The PDK used here is IHP SG13G2 with a modified .lib file: the timing, capacitance and power values were changed, while the .lef, .gds and wire RC files are unchanged. All results below are for the modified .lib, and differ from what the original PDK gives.

--- config.mk ---
export PLATFORM = ihp-sg13g2
export DESIGN_NAME = icache_fetch_responder_flat
export DESIGN_NICKNAME = d
export VERILOG_FILES = /design/src/rtl/icache_fetch_responder_if.sv /design/src/rtl/icache_fetch_responder.sv /design/src/flat_wrapper.sv
export SDC_FILE = /design/constraint.sdc
export NUM_CORES = 1
export LEC_CHECK = 0
export BUFFER_PORTS_ARGS = -buffer_cell sg13g2_buf_1
export CAP_MARGIN = 30
export CORE_MARGIN = 24
export CORE_UTILIZATION = 30
export DETAILED_ROUTE_END_ITERATION = 7
export GPL_TIMING_DRIVEN = 0
export LIB_FILES = /design/modified/sg13g2_stdcell_typ_1p20V_25C.lib
export PLACE_DENSITY = 0.6
export SYNTH_ARGS = -nofsm -noshare
export SYNTH_HDL_FRONTEND = slang
export SYNTH_SLANG_ARGS = --single-unit
--- constraint.sdc ---
create_clock -name CLK -period 3.3 [get_ports CLK]
set_input_delay 0.66 -clock CLK [delete_from_list [all_inputs] [get_ports CLK]]
set_output_delay 0.66 -clock CLK [all_outputs]
set_load 0.02 [all_outputs]
--- src/rtl/icache_fetch_responder_if.sv ---
// Bundle of icache fill-request and RAM-port signals seen by the fetch responder.
// The slave modport is the responder's view; master is the surrounding caches and RAM.
interface icache_fetch_responder_if #(
    parameter int CPUS = 2
);
    logic [CPUS-1:0]       iREN;
    logic [CPUS-1:0][31:0] iaddr;
    logic [CPUS-1:0]       iwait;
    logic [CPUS-1:0][31:0] iload;
    logic                  dbusy;
    logic                  ramREN;
    logic [31:0]           ramaddr;
    logic [31:0]           ramload;
    logic [1:0]            ramstate;
    logic                  ibusy;
    logic [7:0]            err_cnt;

    modport slave (
        input  iREN, iaddr, dbusy, ramload, ramstate,
        output iwait, iload, ramREN, ramaddr, ibusy, err_cnt
    );

    modport master (
        output iREN, iaddr, dbusy, ramload, ramstate,
        input  iwait, iload, ramREN, ramaddr, ibusy, err_cnt
    );
endinterface

--- src/rtl/icache_fetch_responder.sv ---
// Round-robin instruction-fill responder: grants one icache at a time a single-word
// RAM read, yields to the data side on dbusy, and counts RAM error cycles.
module icache_fetch_responder #(
    parameter int CPUS    = 2,
    parameter int CPUID_W = (CPUS > 1) ? $clog2(CPUS) : 1
) (
    input logic                      CLK,
    input logic                      nRST,
    icache_fetch_responder_if.slave  bus
);

    typedef enum logic {
        IDLE = 1'b0,
        REQ  = 1'b1
    } state_e;

    localparam logic [1:0] RAM_ACCESS = 2'b10;
    localparam logic [1:0] RAM_ERROR  = 2'b11;

    state_e               state_q;
    logic [CPUID_W-1:0]   rr_ptr_q;
    logic [CPUID_W-1:0]   gnt_q;
    logic [31:0]          lat_addr_q;
    logic [7:0]           err_cnt_q;

    logic                 arb_found;
    logic [CPUID_W-1:0]   arb_idx;
    logic [CPUID_W:0]     arb_sum;
    logic                 in_req;
    logic                 req_abort;
    logic                 req_done;
    logic                 req_err;
    logic [CPUID_W-1:0]   gnt_next;

    // Scan from the far end back toward rr_ptr so the nearest requester wins last.
    // NOTE: every always_comb output gets a default first so no path can infer a latch.
    always_comb begin
        arb_found = 1'b0;
        arb_idx   = '0;
        arb_sum   = '0;
        for (int k = CPUS - 1; k >= 0; k--) begin
            arb_sum = {1'b0, rr_ptr_q} + (CPUID_W + 1)'(k);
            if (arb_sum >= (CPUID_W + 1)'(CPUS))
                arb_sum = arb_sum - (CPUID_W + 1)'(CPUS);
            if (bus.iREN[arb_sum[CPUID_W-1:0]]) begin
                arb_found = 1'b1;
                arb_idx   = arb_sum[CPUID_W-1:0];
            end
        end
    end

    // A redirected PC or dropped request makes the in-flight word useless to the core.
    assign in_req    = (state_q == REQ);
    assign req_abort = bus.dbusy || !bus.iREN[gnt_q] || (bus.iaddr[gnt_q] != lat_addr_q);
    assign req_done  = in_req && !req_abort && (bus.ramstate == RAM_ACCESS);
    assign req_err   = in_req && !req_abort && (bus.ramstate == RAM_ERROR);
    assign gnt_next  = (gnt_q == CPUID_W'(CPUS - 1)) ? '0 : gnt_q + 1'b1;

    always_comb begin
        bus.iwait = '1;
        bus.iload = '0;
        if (req_done) begin
            bus.iwait[gnt_q] = 1'b0;
            bus.iload[gnt_q] = bus.ramload;
        end
    end

    assign bus.ramREN  = in_req && !req_abort;
    assign bus.ramaddr = in_req ? lat_addr_q : 32'h0;
    assign bus.ibusy   = in_req;
    assign bus.err_cnt = err_cnt_q;

    // NOTE: state registers use non-blocking assignments so every flop samples pre-edge values.
    always_ff @(posedge CLK or negedge nRST) begin
        if (!nRST) begin
            state_q    <= IDLE;
            rr_ptr_q   <= '0;
            gnt_q      <= '0;
            lat_addr_q <= 32'h0;
            err_cnt_q  <= 8'h0;
        end else begin
            case (state_q)
                IDLE: begin
                    if (!bus.dbusy && arb_found) begin
                        gnt_q      <= arb_idx;
                        lat_addr_q <= bus.iaddr[arb_idx];
                        state_q    <= REQ;
                    end
                end
                REQ: begin
                    if (req_abort) begin
                        state_q <= IDLE;
                    end else if (req_done) begin
                        rr_ptr_q <= gnt_next;
                        state_q  <= IDLE;
                    end else if (req_err && err_cnt_q != 8'hFF) begin
                        err_cnt_q <= err_cnt_q + 8'h1;
                    end
                end
                default: state_q <= IDLE;
            endcase
        end
    end

endmodule

--- src/flat_wrapper.sv ---
// flat-port wrapper written by rule: the top's interface ports become plain ports
module icache_fetch_responder_flat 
#(
    parameter int CPUS    = 2,
    parameter int CPUID_W = (CPUS > 1) ? $clog2(CPUS) : 1
)
  (CLK, nRST, bus_iREN, bus_iaddr, bus_dbusy, bus_ramload, bus_ramstate, bus_iwait, bus_iload, bus_ramREN, bus_ramaddr, bus_ibusy, bus_err_cnt);
  icache_fetch_responder_if #(.CPUS(CPUS)) bus_i ();
  input logic CLK;
  input logic nRST;
  input wire logic [$bits(bus_i.iREN)-1:0] bus_iREN;
  input wire logic [$bits(bus_i.iaddr)-1:0] bus_iaddr;
  input wire logic [$bits(bus_i.dbusy)-1:0] bus_dbusy;
  input wire logic [$bits(bus_i.ramload)-1:0] bus_ramload;
  input wire logic [$bits(bus_i.ramstate)-1:0] bus_ramstate;
  output wire logic [$bits(bus_i.iwait)-1:0] bus_iwait;
  output wire logic [$bits(bus_i.iload)-1:0] bus_iload;
  output wire logic [$bits(bus_i.ramREN)-1:0] bus_ramREN;
  output wire logic [$bits(bus_i.ramaddr)-1:0] bus_ramaddr;
  output wire logic [$bits(bus_i.ibusy)-1:0] bus_ibusy;
  output wire logic [$bits(bus_i.err_cnt)-1:0] bus_err_cnt;
  assign bus_i.iREN = bus_iREN;
  assign bus_i.iaddr = bus_iaddr;
  assign bus_i.dbusy = bus_dbusy;
  assign bus_i.ramload = bus_ramload;
  assign bus_i.ramstate = bus_ramstate;
  assign bus_iwait = bus_i.iwait;
  assign bus_iload = bus_i.iload;
  assign bus_ramREN = bus_i.ramREN;
  assign bus_ramaddr = bus_i.ramaddr;
  assign bus_ibusy = bus_i.ibusy;
  assign bus_err_cnt = bus_i.err_cnt;
  icache_fetch_responder #(.CPUS(CPUS), .CPUID_W(CPUID_W)) u_core (.CLK(CLK), .nRST(nRST), .bus(bus_i));
endmodule
--- ihp-sg13g2_excerpts/config.mk ---
# Excerpt of ihp-sg13g2/config.mk
# A value set with ?= is a default, which the design's own settings replace.
export DONT_USE_CELLS += \
sg13g2_lgcp_1 \
sg13g2_sighold \
sg13g2_slgcp_1 \
sg13g2_dfrbp_2
export CORE_MARGIN ?= 17.5
export PLACE_DENSITY ?= 0.65
export MIN_ROUTING_LAYER    ?= Metal2
export MAX_ROUTING_LAYER    ?= Metal5
--- ihp-sg13g2_excerpts/tech.lef ---
# Excerpt of ihp-sg13g2/lef/sg13g2_tech.lef
LAYER Metal2
  TYPE ROUTING ;
  DIRECTION VERTICAL ;
  PITCH 0.48 ;
  WIDTH 0.20 ;
END Metal2
LAYER Metal3
  TYPE ROUTING ;
  DIRECTION HORIZONTAL ;
  PITCH 0.42 ;
  WIDTH 0.20 ;
END Metal3
LAYER Metal4
  TYPE ROUTING ;
  DIRECTION VERTICAL ;
  PITCH 0.48 ;
  WIDTH 0.20 ;
END Metal4
LAYER Metal5
  TYPE ROUTING ;
  DIRECTION HORIZONTAL ;
  PITCH 0.42 ;
  WIDTH 0.20 ;
END Metal5
# Excerpt of ihp-sg13g2/lef/sg13g2_stdcell.lef
SITE CoreSite
  CLASS CORE ;
  SIZE 0.48 BY 3.78 ;
END CoreSite
--- ihp-sg13g2_excerpts/setRC.tcl ---
# Excerpt of ihp-sg13g2/setRC.tcl
# Resistance in kohm and capacitance in pF, per um of wire. Final timing uses extracted values instead.
set_layer_rc -layer Metal2 -resistance 2.53519E-03 -capacitance 1.69121E-04
set_layer_rc -layer Metal3 -resistance 1.54329E-03 -capacitance 1.82832E-04
set_layer_rc -layer Metal4 -resistance 6.31424E-04 -capacitance 1.66454E-04
set_layer_rc -layer Metal5 -resistance 6.84051E-04 -capacitance 8.57431E-05
set_wire_rc -signal -resistance 2.07259E-03 -capacitance 1.73072E-04
set_wire_rc -clock -resistance 2.48603E-03 -capacitance 1.44812E-04
--- ihp-sg13g2_excerpts/modified/cells.lib ---
/* Modified .lib (not the original IHP SG13G2 values) */
/* Excerpt of the modified library that the flow read. It holds, for a selection of cell families,
   the type with the most instances after synthesis (run 1). It also covers part of the worst setup
   path after layout (run 1). Some of that path's arcs have their delay table, with only the index
   points near the path's slews and loads. Of an arc's conditions, only those that set its delay on
   the path are kept. The other tables are samples, cut to their first index points. Everything else
   is left out. */
/* /design/modified/sg13g2_stdcell_typ_1p20V_25C.lib (modified) */
library (sg13g2_stdcell_typ_1p20V_25C) {
  delay_model : table_lookup;
  capacitive_load_unit (1,pf);
  leakage_power_unit : "1pW";
  time_unit : "1ns";
  voltage_unit : "1V";
  input_threshold_pct_fall : 50;
  input_threshold_pct_rise : 50;
  nom_voltage : 1.2;
  output_threshold_pct_fall : 50;
  output_threshold_pct_rise : 50;
  slew_lower_threshold_pct_fall : 20;
  slew_lower_threshold_pct_rise : 20;
  slew_upper_threshold_pct_fall : 80;
  slew_upper_threshold_pct_rise : 80;
  power_lut_template (POWER_7x7ds1) {
    variable_1 : input_transition_time;
    variable_2 : total_output_net_capacitance;
  }
  lu_table_template (TIMING_DELAY_7x7ds1) {
    variable_1 : input_net_transition;
    variable_2 : total_output_net_capacitance;
  }
  power_lut_template (passive_POWER_7x1ds1) {
    variable_1 : input_transition_time;
  }
  cell (sg13g2_a21oi_1) {
    area : 9.072;
    cell_leakage_power : 261.008;
    pin (Y) {
      direction : "output";
      function : "!((A1*A2)+B1)";
      max_capacitance : 0.3;
      timing () {
        related_pin : "A1";
        timing_sense : negative_unate;
        timing_type : combinational;
        cell_rise (TIMING_DELAY_7x7ds1) {
          index_1 ("0.0186, 0.0966, 0.174");
          index_2 ("0.001, 0.0234");
          values ( \
            "0.0694271, 0.26448", \
            "0.107519, 0.31252", \
            "0.12837, 0.352909" \
          );
        }
      }
    }
    pin (A1) {
      direction : "input";
      capacitance : 0.0030742;
      rise_capacitance : 0.00304564;
      fall_capacitance : 0.00310276;
    }
    pin (A2) {
      direction : "input";
      capacitance : 0.00311048;
      rise_capacitance : 0.00315774;
      fall_capacitance : 0.00306322;
    }
    pin (B1) {
      direction : "input";
      capacitance : 0.00293586;
      rise_capacitance : 0.00300778;
      fall_capacitance : 0.00286395;
    }
  }
  cell (sg13g2_and2_1) {
    area : 9.072;
    cell_leakage_power : 338.521;
    pin (X) {
      direction : "output";
      function : "(A*B)";
      max_capacitance : 0.3;
      timing () {
        related_pin : "B";
        timing_sense : positive_unate;
        timing_type : combinational;
        cell_rise (TIMING_DELAY_7x7ds1) {
          index_1 ("0.0186, 0.0966");
          index_2 ("0.001, 0.0234, 0.039");
          values ( \
            "0.0772422, 0.152281, 0.199794", \
            "0.110942, 0.186841, 0.234415" \
          );
        }
      }
      internal_power () {
        related_pin : "B";
        rise_power (POWER_7x7ds1) {
          index_1 ("0.0186, 0.0966");
          index_2 ("0.001, 0.0234, 0.039");
          values ( \
            "0.00786682, 0.00827199, 0.00827436", \
            "0.00761862, 0.00798133, 0.00807831" \
          );
        }
      }
    }
    pin (A) {
      direction : "input";
      capacitance : 0.00251713;
      rise_capacitance : 0.00251893;
      fall_capacitance : 0.00251533;
    }
    pin (B) {
      direction : "input";
      capacitance : 0.00251076;
      rise_capacitance : 0.0025636;
      fall_capacitance : 0.00245791;
    }
  }
  cell (sg13g2_buf_1) {
    area : 7.2576;
    cell_leakage_power : 283.515;
    pin (X) {
      direction : "output";
      function : "A";
      max_capacitance : 0.3;
    }
    pin (A) {
      direction : "input";
      capacitance : 0.00174281;
      rise_capacitance : 0.0017654;
      fall_capacitance : 0.00172022;
    }
  }
  cell (sg13g2_buf_8) {
    area : 23.5872;
    pin (X) {
      direction : "output";
      function : "A";
      max_capacitance : 2.4;
      timing () {
        related_pin : "A";
        timing_sense : positive_unate;
        timing_type : combinational;
        cell_rise (TIMING_DELAY_7x7ds1) {
          index_1 ("0.0186, 0.0966, 0.174, 0.3294, 0.6408");
          index_2 ("0.001, 0.1872, 0.312");
          values ( \
            "0.0771012, 0.177621, 0.238158", \
            "0.129276, 0.231419, 0.29175", \
            "0.163221, 0.268073, 0.328274", \
            "0.212305, 0.323316, 0.38303", \
            "0.27998, 0.404179, 0.462922" \
          );
        }
      }
    }
    pin (A) {
      direction : "input";
      capacitance : 0.00659565;
      rise_capacitance : 0.00670581;
      fall_capacitance : 0.00648549;
    }
  }
  cell (sg13g2_dfrbpq_1) {
    area : 48.9888;
    cell_leakage_power : 1097.61;
    pin (Q) {
      direction : "output";
      function : "IQ";
      max_capacitance : 0.3;
    }
    pin (CLK) {
      direction : "input";
      capacitance : 0.00213265;
      rise_capacitance : 0.0022864;
      fall_capacitance : 0.00195328;
      internal_power () {
        rise_power (passive_POWER_7x1ds1) {
          index_1 ("0.0186, 0.0966");
          values ( \
            "0.0163493, 0.0157775" \
          );
        }
      }
    }
    pin (D) {
      direction : "input";
      capacitance : 0.00109311;
      rise_capacitance : 0.00108534;
      fall_capacitance : 0.00110088;
    }
    pin (RESET_B) {
      direction : "input";
      capacitance : 0.00391673;
      rise_capacitance : 0.00392437;
      fall_capacitance : 0.00391035;
    }
    ff (IQ,IQN) {
      clear : "RESET_B'";
      clocked_on : "CLK";
      next_state : "D";
    }
  }
  cell (sg13g2_dfrbpq_2) {
    area : 50.8032;
    pin (Q) {
      direction : "output";
      function : "IQ";
      max_capacitance : 0.6;
      timing () {
        related_pin : "CLK";
        timing_sense : non_unate;
        timing_type : rising_edge;
        cell_rise (TIMING_DELAY_7x7ds1) {
          index_1 ("0.0186, 0.0966");
          index_2 ("0.001, 0.0468");
          values ( \
            "0.174178, 0.248815", \
            "0.213229, 0.287856" \
          );
        }
      }
    }
    pin (CLK) {
      direction : "input";
      capacitance : 0.00213988;
      rise_capacitance : 0.00229388;
      fall_capacitance : 0.0019602;
    }
    pin (D) {
      direction : "input";
      capacitance : 0.00109593;
      rise_capacitance : 0.00108826;
      fall_capacitance : 0.00110359;
    }
    pin (RESET_B) {
      direction : "input";
      capacitance : 0.00395065;
      rise_capacitance : 0.00395863;
      fall_capacitance : 0.00394401;
    }
    ff (IQ,IQN) {
      clear : "RESET_B'";
      clocked_on : "CLK";
      next_state : "D";
    }
  }
  cell (sg13g2_inv_1) {
    area : 5.4432;
    cell_leakage_power : 95.1348;
    pin (Y) {
      direction : "output";
      function : "!(A)";
      max_capacitance : 0.3;
      timing () {
        related_pin : "A";
        timing_sense : negative_unate;
        timing_type : combinational;
        cell_rise (TIMING_DELAY_7x7ds1) {
          index_1 ("0.0186, 0.0966, 0.174");
          index_2 ("0.001, 0.0234");
          values ( \
            "0.0242663, 0.100178", \
            "0.0470034, 0.150307", \
            "0.058362, 0.190015" \
          );
        }
      }
    }
    pin (A) {
      direction : "input";
      capacitance : 0.00255203;
      rise_capacitance : 0.00259809;
      fall_capacitance : 0.00250598;
    }
  }
  cell (sg13g2_mux2_1) {
    area : 18.144;
    cell_leakage_power : 337.484;
    pin (X) {
      direction : "output";
      function : "(!S*A0)+(S*A1)";
      max_capacitance : 0.3;
      timing () {
        related_pin : "S";
        timing_sense : negative_unate;
        timing_type : combinational;
        when : "(A0 * !A1)";
        cell_fall (TIMING_DELAY_7x7ds1) {
          index_1 ("0.0186, 0.0966");
          index_2 ("0.001, 0.0234, 0.039");
          values ( \
            "0.189892, 0.280417, 0.329911", \
            "0.235629, 0.326056, 0.375717" \
          );
        }
      }
      internal_power () {
        related_pin : "S";
        rise_power (POWER_7x7ds1) {
          index_1 ("0.0186, 0.0966");
          index_2 ("0.001, 0.0234");
          values ( \
            "0.0134336, 0.0139969", \
            "0.0132984, 0.0138332" \
          );
        }
      }
    }
    pin (A0) {
      direction : "input";
      capacitance : 0.00222444;
      rise_capacitance : 0.00225841;
      fall_capacitance : 0.00219046;
    }
    pin (A1) {
      direction : "input";
      capacitance : 0.00230769;
      rise_capacitance : 0.00234152;
      fall_capacitance : 0.00227386;
    }
    pin (S) {
      direction : "input";
      capacitance : 0.00404025;
      rise_capacitance : 0.00407727;
      fall_capacitance : 0.00400322;
    }
  }
  cell (sg13g2_nand3_1) {
    area : 9.072;
    pin (Y) {
      direction : "output";
      function : "!(A*B*C)";
      max_capacitance : 0.3;
      timing () {
        related_pin : "C";
        timing_sense : negative_unate;
        timing_type : combinational;
        cell_fall (TIMING_DELAY_7x7ds1) {
          index_1 ("0.174, 0.3294");
          index_2 ("0.001, 0.0234");
          values ( \
            "0.137847, 0.345253", \
            "0.170084, 0.407692" \
          );
        }
      }
    }
    pin (A) {
      direction : "input";
      capacitance : 0.00276458;
      rise_capacitance : 0.00279911;
      fall_capacitance : 0.00273005;
    }
    pin (B) {
      direction : "input";
      capacitance : 0.00288911;
      rise_capacitance : 0.00299031;
      fall_capacitance : 0.00278791;
    }
    pin (C) {
      direction : "input";
      capacitance : 0.00286;
      rise_capacitance : 0.00297624;
      fall_capacitance : 0.00274377;
    }
  }
  cell (sg13g2_nand4_1) {
    area : 10.8864;
    cell_leakage_power : 141.021;
    pin (Y) {
      direction : "output";
      function : "!(A*B*C*D)";
      max_capacitance : 0.3;
    }
    pin (A) {
      direction : "input";
      capacitance : 0.00275619;
      rise_capacitance : 0.00278637;
      fall_capacitance : 0.002726;
    }
    pin (B) {
      direction : "input";
      capacitance : 0.00288993;
      rise_capacitance : 0.0029827;
      fall_capacitance : 0.00279714;
    }
    pin (C) {
      direction : "input";
      capacitance : 0.00290791;
      rise_capacitance : 0.00301288;
      fall_capacitance : 0.00280293;
    }
    pin (D) {
      direction : "input";
      capacitance : 0.00287937;
      rise_capacitance : 0.00299642;
      fall_capacitance : 0.00276232;
    }
  }
  cell (sg13g2_nor2_1) {
    area : 7.2576;
    cell_leakage_power : 110.288;
    pin (Y) {
      direction : "output";
      function : "!(A+B)";
      max_capacitance : 0.3;
    }
    pin (A) {
      direction : "input";
      capacitance : 0.00231092;
      rise_capacitance : 0.00228926;
      fall_capacitance : 0.00233258;
    }
    pin (B) {
      direction : "input";
      capacitance : 0.00221849;
      rise_capacitance : 0.00227451;
      fall_capacitance : 0.00216246;
    }
  }
  cell (sg13g2_nor3_2) {
    area : 16.3296;
    pin (Y) {
      direction : "output";
      function : "!(A+B+C)";
      max_capacitance : 0.6;
      timing () {
        related_pin : "B";
        timing_sense : negative_unate;
        timing_type : combinational;
        cell_rise (TIMING_DELAY_7x7ds1) {
          index_1 ("0.0186, 0.0966");
          index_2 ("0.001, 0.0468");
          values ( \
            "0.0854007, 0.355601", \
            "0.117802, 0.394004" \
          );
        }
      }
    }
    pin (A) {
      direction : "input";
      capacitance : 0.00437736;
      rise_capacitance : 0.00432737;
      fall_capacitance : 0.00442736;
    }
    pin (B) {
      direction : "input";
      capacitance : 0.00437137;
      rise_capacitance : 0.00437011;
      fall_capacitance : 0.00437261;
    }
    pin (C) {
      direction : "input";
      capacitance : 0.00423461;
      rise_capacitance : 0.00436479;
      fall_capacitance : 0.00410441;
    }
  }
  cell (sg13g2_o21ai_1) {
    area : 9.072;
    cell_leakage_power : 240.616;
    pin (Y) {
      direction : "output";
      function : "!((A1+A2)*B1)";
      max_capacitance : 0.3;
      timing () {
        related_pin : "A1";
        timing_sense : negative_unate;
        timing_type : combinational;
        cell_rise (TIMING_DELAY_7x7ds1) {
          index_1 ("0.0186, 0.0966");
          index_2 ("0.001, 0.0234");
          values ( \
            "0.0574837, 0.192319", \
            "0.0819995, 0.220188" \
          );
        }
      }
    }
    pin (A1) {
      direction : "input";
      capacitance : 0.00333783;
      rise_capacitance : 0.00342954;
      fall_capacitance : 0.00324613;
    }
    pin (A2) {
      direction : "input";
      capacitance : 0.00330719;
      rise_capacitance : 0.00349226;
      fall_capacitance : 0.00312212;
    }
    pin (B1) {
      direction : "input";
      capacitance : 0.00317753;
      rise_capacitance : 0.00326662;
      fall_capacitance : 0.00308844;
    }
  }
  cell (sg13g2_or2_1) {
    area : 9.072;
    cell_leakage_power : 191.875;
    pin (X) {
      direction : "output";
      function : "(A+B)";
      max_capacitance : 0.3;
      timing () {
        related_pin : "A";
        timing_sense : positive_unate;
        timing_type : combinational;
        cell_rise (TIMING_DELAY_7x7ds1) {
          index_1 ("0.0186, 0.0966, 0.174");
          index_2 ("0.001, 0.0234, 0.039");
          values ( \
            "0.062567, 0.135799, 0.184009", \
            "0.103819, 0.177631, 0.225901", \
            "0.130422, 0.205199, 0.253423" \
          );
        }
      }
    }
    pin (A) {
      direction : "input";
      capacitance : 0.00185156;
      rise_capacitance : 0.00184448;
      fall_capacitance : 0.00185864;
    }
    pin (B) {
      direction : "input";
      capacitance : 0.00172284;
      rise_capacitance : 0.00176172;
      fall_capacitance : 0.00168395;
    }
  }
  cell (sg13g2_xnor2_1) {
    area : 14.5152;
    cell_leakage_power : 235.668;
    pin (Y) {
      direction : "output";
      function : "!(A^B)";
      max_capacitance : 0.3;
      timing () {
        related_pin : "B";
        timing_sense : non_unate;
        timing_type : combinational;
        cell_rise (TIMING_DELAY_7x7ds1) {
          index_1 ("0.0186, 0.0966, 0.174");
          index_2 ("0.001, 0.0234");
          values ( \
            "0.0372406, 0.142366", \
            "0.0595969, 0.170816", \
            "0.0736178, 0.197893" \
          );
        }
      }
    }
    pin (A) {
      direction : "input";
      capacitance : 0.00444121;
      rise_capacitance : 0.00446743;
      fall_capacitance : 0.00441499;
    }
    pin (B) {
      direction : "input";
      capacitance : 0.00401976;
      rise_capacitance : 0.00403659;
      fall_capacitance : 0.00400294;
    }
  }
}
The following results are with the modified .lib, not the original.
; ---- Cells and area after synthesis (run 1), for the excerpt's cell types
[synth_cell_usage]
columns = cell, n, area_um2
row1 = and2_1, 127, 1152.1
row2 = a21oi_1, 58, 526.2
row3 = dfrbpq_1, 43, 2106.5
row4 = mux2_1, 35, 635.0
row5 = nor2_1, 32, 232.2
row6 = xnor2_1, 30, 435.5
row7 = buf_1, 19, 137.9
row8 = inv_1, 11, 59.9
row9 = buf_8, 10, 235.9
row10 = nand4_1, 8, 87.1
row11 = o21ai_1, 7, 63.5
row12 = nand3_1, 5, 45.4
row13 = nor3_2, 2, 32.7
row14 = or2_1, 2, 18.1
row15 = other types (11), 35, 442.7
row16 = all cells, 424, 6210.7

; ---- Cell delays on the worst setup path of the routed design (run 1)
; Extracted parasitics: loads include the wires, and delays are computed at the effective capacitance, not at the whole load.
[layout_path_start]
path_kind = register -> output
launch_clock_arrival_ns = 0.2312
[layout_path_arcs]
columns = cell, arc, edges, input_wire_delay_ns, input_slew_ns, load_cap_pF, cell_delay_ns, out_arrival_ns
row1 = dfrbpq_2, CLK -> Q, rise -> rise, 0.0000, 0.0395, 0.0206, 0.2165, 0.4476
row2 = buf_16, A -> X, rise -> rise, 0.0004, 0.0562, 0.0608, 0.1186, 0.5666
row3 = buf_16, A -> X, rise -> rise, 0.0002, 0.0411, 0.0345, 0.1013, 0.6682
row4 = buf_16, A -> X, rise -> rise, 0.0007, 0.0321, 0.0615, 0.1022, 0.7711
row5 = mux2_1, S -> X, rise -> fall, 0.0022, 0.0399, 0.0082, 0.2315, 1.0048
row6 = xnor2_1, B -> Y, fall -> rise, 0.0001, 0.0666, 0.0171, 0.1290, 1.1338
row7 = nand4_1, A -> Y, rise -> fall, 0.0004, 0.1325, 0.0152, 0.2953, 1.4295
row8 = nor4_2, D -> Y, fall -> rise, 0.0003, 0.2809, 0.0050, 0.1964, 1.6262
row9 = nand3_1, C -> Y, rise -> fall, 0.0000, 0.1793, 0.0056, 0.1816, 1.8079
row10 = buf_1, A -> X, fall -> fall, 0.0000, 0.1298, 0.0054, 0.1452, 1.9531
row11 = nor3_2, B -> Y, fall -> rise, 0.0000, 0.0410, 0.0133, 0.1679, 2.1211
row12 = buf_8, A -> X, rise -> rise, 0.0003, 0.1908, 0.0599, 0.2010, 2.3223
row13 = buf_16, A -> X, rise -> rise, 0.0023, 0.0663, 0.0243, 0.1154, 2.4400
row14 = buf_16, A -> X, rise -> rise, 0.0002, 0.0306, 0.0431, 0.0965, 2.5367
row15 = and2_1, B -> X, rise -> rise, 0.0009, 0.0341, 0.0122, 0.1216, 2.6592
row16 = buf_8, A -> X, rise -> rise, 0.0002, 0.0670, 0.0271, 0.1235, 2.7829
[layout_capture]
arrival_time_ns = 2.7835
required_time_ns = 2.6400
path_slack_ns = -0.1435

The following results are with the modified .lib, not the original.
==> results of run 1 <==
worst max-delay path: cells and delay by family (launching register included):
kind                   cells  cell delay (ns)
flip-flops                 1             0.22
AND/OR/NAND/NOR            5             0.97
multiplexers               1             0.23
buffers and inverters      8             1.01
XOR/XNOR                   1             0.13
state kept, by name, summed over array words and instances (netlist names):
| signal | flops |
|---|---|
| u_core.lat_addr_q | 32 |
| u_core.gnt_q | 1 |
| u_core.rr_ptr_q | 1 |
| u_core.bus.ibusy | 1 |
| u_core.bus.err_cnt | 8 |
power groups by stage:
stage                     Sequential [mW]  Combinational, mW  Clock (mW)
after floorplan                      1.18              0.247           0
after global placement               1.19              0.357           0
after detailed placement             1.19              0.377           0
after CTS                            1.18              0.395       0.363
after global routing                 1.18              0.435       0.384
final                                1.18              0.401       0.355
area by class of cell:
type / count / area (µm²) / area share
flip-flops and latches: 43 / 2110 / 0.213
multi-input cells: 338 / 3580 / 0.362
repair buffers: 258 / 3290 / 0.333
clock buffers: 14 / 258 / 0.0261
inverters: 11 / 67.1 / 0.00679
plain buffers: 31 / 586 / 0.0593
per-layer routing:
metal,up-vias,GRT usage
Metal1,1963,-
Metal2,1854,0.214
Metal3,136,0.134
Metal4,0,0.00256
Metal5,-,0
cell usage after synthesis:
cell type / instances
inv_1: 11
nor2_1: 32
buf_4: 1
nand2_1: 8
buf_8: 10
buf_1: 19
nor3_2: 2
a21o_1: 1
nor3_1: 6
mux2_1: 35
nor4_2: 1
or2_1: 2
and2_1: 127
a21oi_1: 58
xor2_1: 6
nand3_1: 5
o21ai_1: 7
nand2b_1: 5
a22oi_1: 1
buf_16: 2
dfrbpq_1: 43
xnor2_1: 30
nor4_1: 3
nand4_1: 8
a221oi_1: 1
logic make-up after synthesis:
| family | synth area share |
|---|---|
| AOI/OAI and AO/OA | 0.101 |
| xor gates and xnor gates | 0.0841 |
| buffers and inverters | 0.0868 |
| DFF | 0.339 |
| muxes | 0.102 |
| and+or+nand+nor | 0.287 |
placed cells by master, fill, tap and decap left out, types with 5 or more instances in the layout:
master      n
xor2_1      6
mux2_1     35
buf_8      72
dfrbpq_1   42
xnor2_1    30
and2_1    127
nand2b_1    5
nand3_1     5
buf_2      14
nand2_1     8
nor3_1      6
a21oi_1    58
buf_1     197
inv_1       9
buf_16     19
o21ai_1     7
nand4_1     8
nor2_1     32
worst max path at each step:
stage	from	endpoint	depth (start not counted)
detailed placement	u_core.gnt_q	bus_iload[49]	15
floorplan	bus_iaddr[0]	bus_iload[23]	9
CTS	u_core.gnt_q	bus_iload[62]	14
finish	u_core.gnt_q	bus_iload[59]	15
global route	u_core.gnt_q	bus_iload[48]	15
global placement	bus_iaddr[5]	bus_iload[41]	11
repair_timing:
action,4_1_cts,5_1_grt
endpoints found under the setup margin,72,67
gates resized for setup,170,15
setup buffers,9,4
pin swaps,12,7
gates cloned,0,0
==> metrics.txt, run 1 <==
Ys Warns 1; Avg Inst Size Synth about 15 µm²; Metal3 WL post-DR 10600 µm; Final WS setup -0.143 ns; #FFs+latches synth 43; post-place setup slack -0.914 ns; Fin Hold WS 0.280 ns; clock root buffer buf_8; port bufs between 200 and 250; routed via count between 3k and 4k; Worst-path clk slew around 0.040 ns; post-route design area a little under 10000 µm²; Initial Util 0.309; filler cell count between 1k and 1.5k; Post-DP Area ~8000 µm²; die footprint between 30000 and 40000 µm²; Setup Skew roughly 0.0055 ns; CTS tree built; Cell Area, Synth between 6000 and 7000 µm²; TNS Setup -5.73 ns; number of core rows 37; Fin. Hold Viols 0; Mapped Cells around 420; RSZ-0062 raised after global routing yes; HP Class flip-flop to flip-flop; Remaining Overflow, GRT 0; Finish-stage setup viols 66; flop2flop setup slack between 0.4 and 0.5 ns; Chip Height around 190 µm; Int Pwr approximately 1.6 mW; Critical Path Source Type flip-flop; sequential-to-total area share from yosys stat 0.339; Slew @ Worst Pin ~0.33 ns; wl on Metal2 around 13000 µm; Tmin final between 3 and 4 ns; max-fanout violation count 0; area fraction of the dominant cell type after synthesis 0.339; Fmax ~0.29 GHz; post-detail-place hpwl approximately 19000 µm; Slew headroom 0.869; Req. time, crit path around 2.6 ns; vias in the first global route 4134; TAP cells 0; Worst path max stage delay 0.30 ns; Seq pwr share 0.609; Leak 1390 nW; power per cell area roughly 200 nW/µm²; Area Growth Syn to Fin 59.1%; Global Route Usage Sum 0.0852; GP Congestion approximately 0.64; Final Core Density 0.492; cts bufs inserted 9; antenna-violating nets left 0; P_sw 350 µW; fin nets around 800; DIE WIDTH between 150 and 200 µm; Slew Viols, Final 0; CTS max path bufs 2; worst hold start u_core.bus.err_cnt[3]; VDD IR max ~3.7 mV; cell count of the worst hold path 1; Clk network pwr share 0.184; reg2reg path depth 17; WL final ~24000 µm; crit end category output port; FF-to-FF Start u_core.gnt_q; maximum capacitance violations 0; DR pass1 iterations 5; placed cells 669; status finished, violations left; routed len/inst about 35 µm; first-pass GRT wire length approximately 34000 µm; largest area contributor in the netlist dfrbpq_1; total power ~1.9 mW; critical path arrival roughly 2.8 ns; CTS H-tree lvls 3; failing checks negative setup slack; Hold Buf Count CTS 0; antenna cells 0; Synth area leaders dfrbpq_1 (34%), and2_1 (19%), mux2_1 (10%); crit-path cells buf_16 -> buf_16 -> buf_16 -> mux2_1 -> xnor2_1 -> nand4_1 -> nor4_2 -> nand3_1 -> buf_1 -> nor3_2 -> buf_8 -> buf_16 -> buf_16 -> and2_1 -> buf_8; number of DRC markers in iteration 0 ~310; synth unique cells 25; share of layout cells above drive strength 1 0.163; initial antenna violation count 0; CP Class flip-flop to output port; worst-path fanout max 8; Ports ~210; Via density roughly 5.7; Sw Ratio 0.181; Num Clock Sinks 43; CP max-delay cell nand4_1; RR Endpoint u_core.bus.err_cnt[3]; logic gate share of total power 0.207; final std cells w/o fill 695; most frequent CP cell buf_16; Metal4 WL slightly above 900 µm; Endpoint, Worst Hold u_core.bus.err_cnt[3]; top routing layer in use Metal4; syn nets approximately 530; Clock Latency Late Sink between 0.2 and 0.25 ns; core area around 20000 µm²; drc violations 0; largest net degree at the start of global routing 9; crit share post-route 1.04
Note: power is estimated with default switching activity, not from simulation.
==> inputs of run 2 (changes only) <==
Settings changed: CTS_BUF_LIST set to sg13g2_buf_8.
The following results are with the modified .lib, not the original.
==> run 2 against run 1 <==
  * The run still ends with negative setup slack unresolved
  * Setup slack gained 0.023 ns
  * Worst hold slack worse by 0.0020 ns
  * Via count up 0.38%
  * Combinational power about the same
  * Routed wire length barely moved
  * Global-route usage is essentially flat
  * Clock power is 5.9% lower
  * First-iteration DRC count increased by 22%
  * Clock-buffer cell count is 5 lower
  * Die area is the same
  * Critical path depth decreased by 2
==> metrics.txt, run 2 (synthesis gave the netlist of run 1 again) <==
Critical Path Source Type input pin; drc violations 0; Clk network pwr share 0.175; Setup Skew between 0.005 and 0.006 ns; Final Core Density 0.492; total power roughly 1.9 mW; CP Class input pin to output port; Fin. Hold Viols 0; Tmin final 3.42 ns; number of core rows 37; Hold Buf Count CTS 0; CP startpoint bus_iaddr[32]; Global Route Usage Sum 0.0851; post-detail-place hpwl 19000 µm; vias in the first global route between 4k and 5k; Int Pwr 1.56 mW; largest net degree at the start of global routing 9; HP Class flip-flop to flip-flop; Leak roughly 1400 nW; Slew Viols, Final 0; power per cell area 194 nW/µm²; Final WS setup -0.121 ns; first-pass GRT wire length roughly 34000 µm; core area 20100 µm²; Worst-path clk slew 0.04 ns; Req. time, crit path 2.64 ns; Remaining Overflow, GRT 0; TAP cells 0; P_sw 350 µW; max-fanout violation count 0; Slew headroom 0.868; CTS max path bufs 2; Area Growth Syn to Fin 58.9%; post-place setup slack -0.914 ns; wl on Metal2 12600 µm; Fmax a little under 0.3 GHz; most frequent cells in the layout buf_1 (195), and2_1 (127), buf_8 (72); failing checks negative setup slack; maximum capacitance violations 0; WL final between 20000 and 25000 µm; antenna-violating nets left 0; crit share post-route 1.04; Num Clock Sinks 43; cell count of the worst hold path 1; Finish-stage setup viols between 50 and 60; placed cells around 670; Ports 211; Seq pwr share 0.615; worst-path fanout max 8; CTS tree built; Metal3 usage in global routing 0.133; VDD IR max approximately 4.8 mV; logic gate share of total power 0.210; die footprint approximately 37000 µm²; routed len/inst about 35 µm; CTS H-tree lvls 3; final std cells w/o fill around 700; commonest non-fill, non-tap cell in the layout buf_1; Biggest register u_core.lat_addr_q; crit end category output port; clock root buffer buf_8; DIE WIDTH 192 µm; Via density approximately 5.7; share of layout cells above drive strength 1 0.158; Clock Latency Late Sink between 0.2 and 0.25 ns; routed via count just under 4k; Chip Height roughly 190 µm; RSZ-0062 raised after global routing yes; Metal3 WL post-DR about 11000 µm; Slew @ Worst Pin 0.330 ns; GR peak layer Metal2; Initial Util 0.309; antenna cells 0; grt Metal2 use 0.214; worst hold start u_core.bus.err_cnt[3]; fin nets 795; Metal4 WL 780 µm; Sw Ratio 0.183; GR Layer Usage Metal4 0.00256; cts bufs inserted 9; critical path arrival between 2 and 3 ns; max reg flops 32; GP Congestion ~0.64; DR pass1 iterations 4; initial antenna violation count 0; status finished, violations left; FF-to-FF Start u_core.gnt_q; port bufs 210; reg2reg path depth 17; number of DRC markers in iteration 0 ~380
run 2: cell count changes in the layout (fill, tap and decap cells not counted):
cell   previous run  this run
inv_1             9        14
buf_2            14        11
buf_1           197       195
run 2: cell type report:
class                   count  area [µm²]
plain buffers              31         586
clock buffers               9         212
clock inverters             5        27.2
fillers                  1168       10200
inverters                  11        67.1
multi-input cells         338        3580
flip-flops and latches     43        2110
repair buffers            258        3290
run 2: routing by layer:
metal | up-vias | part of all wire
Metal5 | - | 0
Metal4 | 0 | 0.032
Metal3 | 136 | 0.44
Metal2 | 1867 | 0.53
Metal1 | 1965 | -
run 2: per-stage QoR:
step / hold slack [ns] / TNS [ns] / instance area, µm²
after detailed placement: 0.273 / -54.44 / 7990
final: 0.278 / -3.86 / 9870
after CTS: 0.285 / -3.24 / 9720
after global routing: 0.299 / -14.45 / 9870
after floorplan: 0.292 / 0 / 6210
after global placement: 0.272 / 0 / 7730
run 2: repair_timing:
item                                    CTS  global route
pin swaps                                12             7
setup buffers                             9             4
hold endpoints to repair                  0             0
endpoints found under the setup margin   73            67
resized for setup                       169            17
run 2: critical path, stage by stage:
cell and delay, ns:
buf_2 0.09, mux2_1 0.20, a221oi_1 0.25, nand3_1 0.24, nor4_2 0.18, nand3_1 0.16, buf_1 0.14, nor3_2 0.17
buf_8 0.20, buf_16 0.12, buf_16 0.10, and2_1 0.12, buf_8 0.13
run 2: power by group through the flow:
| stage | Sequential, mW | Clock (mW) | Combinational, mW |
|---|---|---|---|
| 2_1_floorplan | 1.18 | 0 | 0.247 |
| 3_3_place_gp | 1.19 | 0 | 0.357 |
| 3_5_place_dp | 1.19 | 0 | 0.377 |
| 4_1_cts | 1.18 | 0.343 | 0.395 |
| 5_1_grt | 1.18 | 0.363 | 0.435 |
| 6_report | 1.18 | 0.334 | 0.401 |
run 2: final timing paths:
| kind | to | slack, ns |
|---|---|---|
| worst min register to register | u_core.bus.err_cnt[3] | 0.28 |
| worst max-delay path | bus_iload[48] | -0.12 |
| worst max register to register | u_core.bus.err_cnt[3] | 0.52 |
| worst min-delay path | u_core.bus.err_cnt[3] | 0.28 |
| min in group asynchronous | u_core.rr_ptr_q | 1.12 |
| max in group asynchronous | u_core.gnt_q | 1.75 |
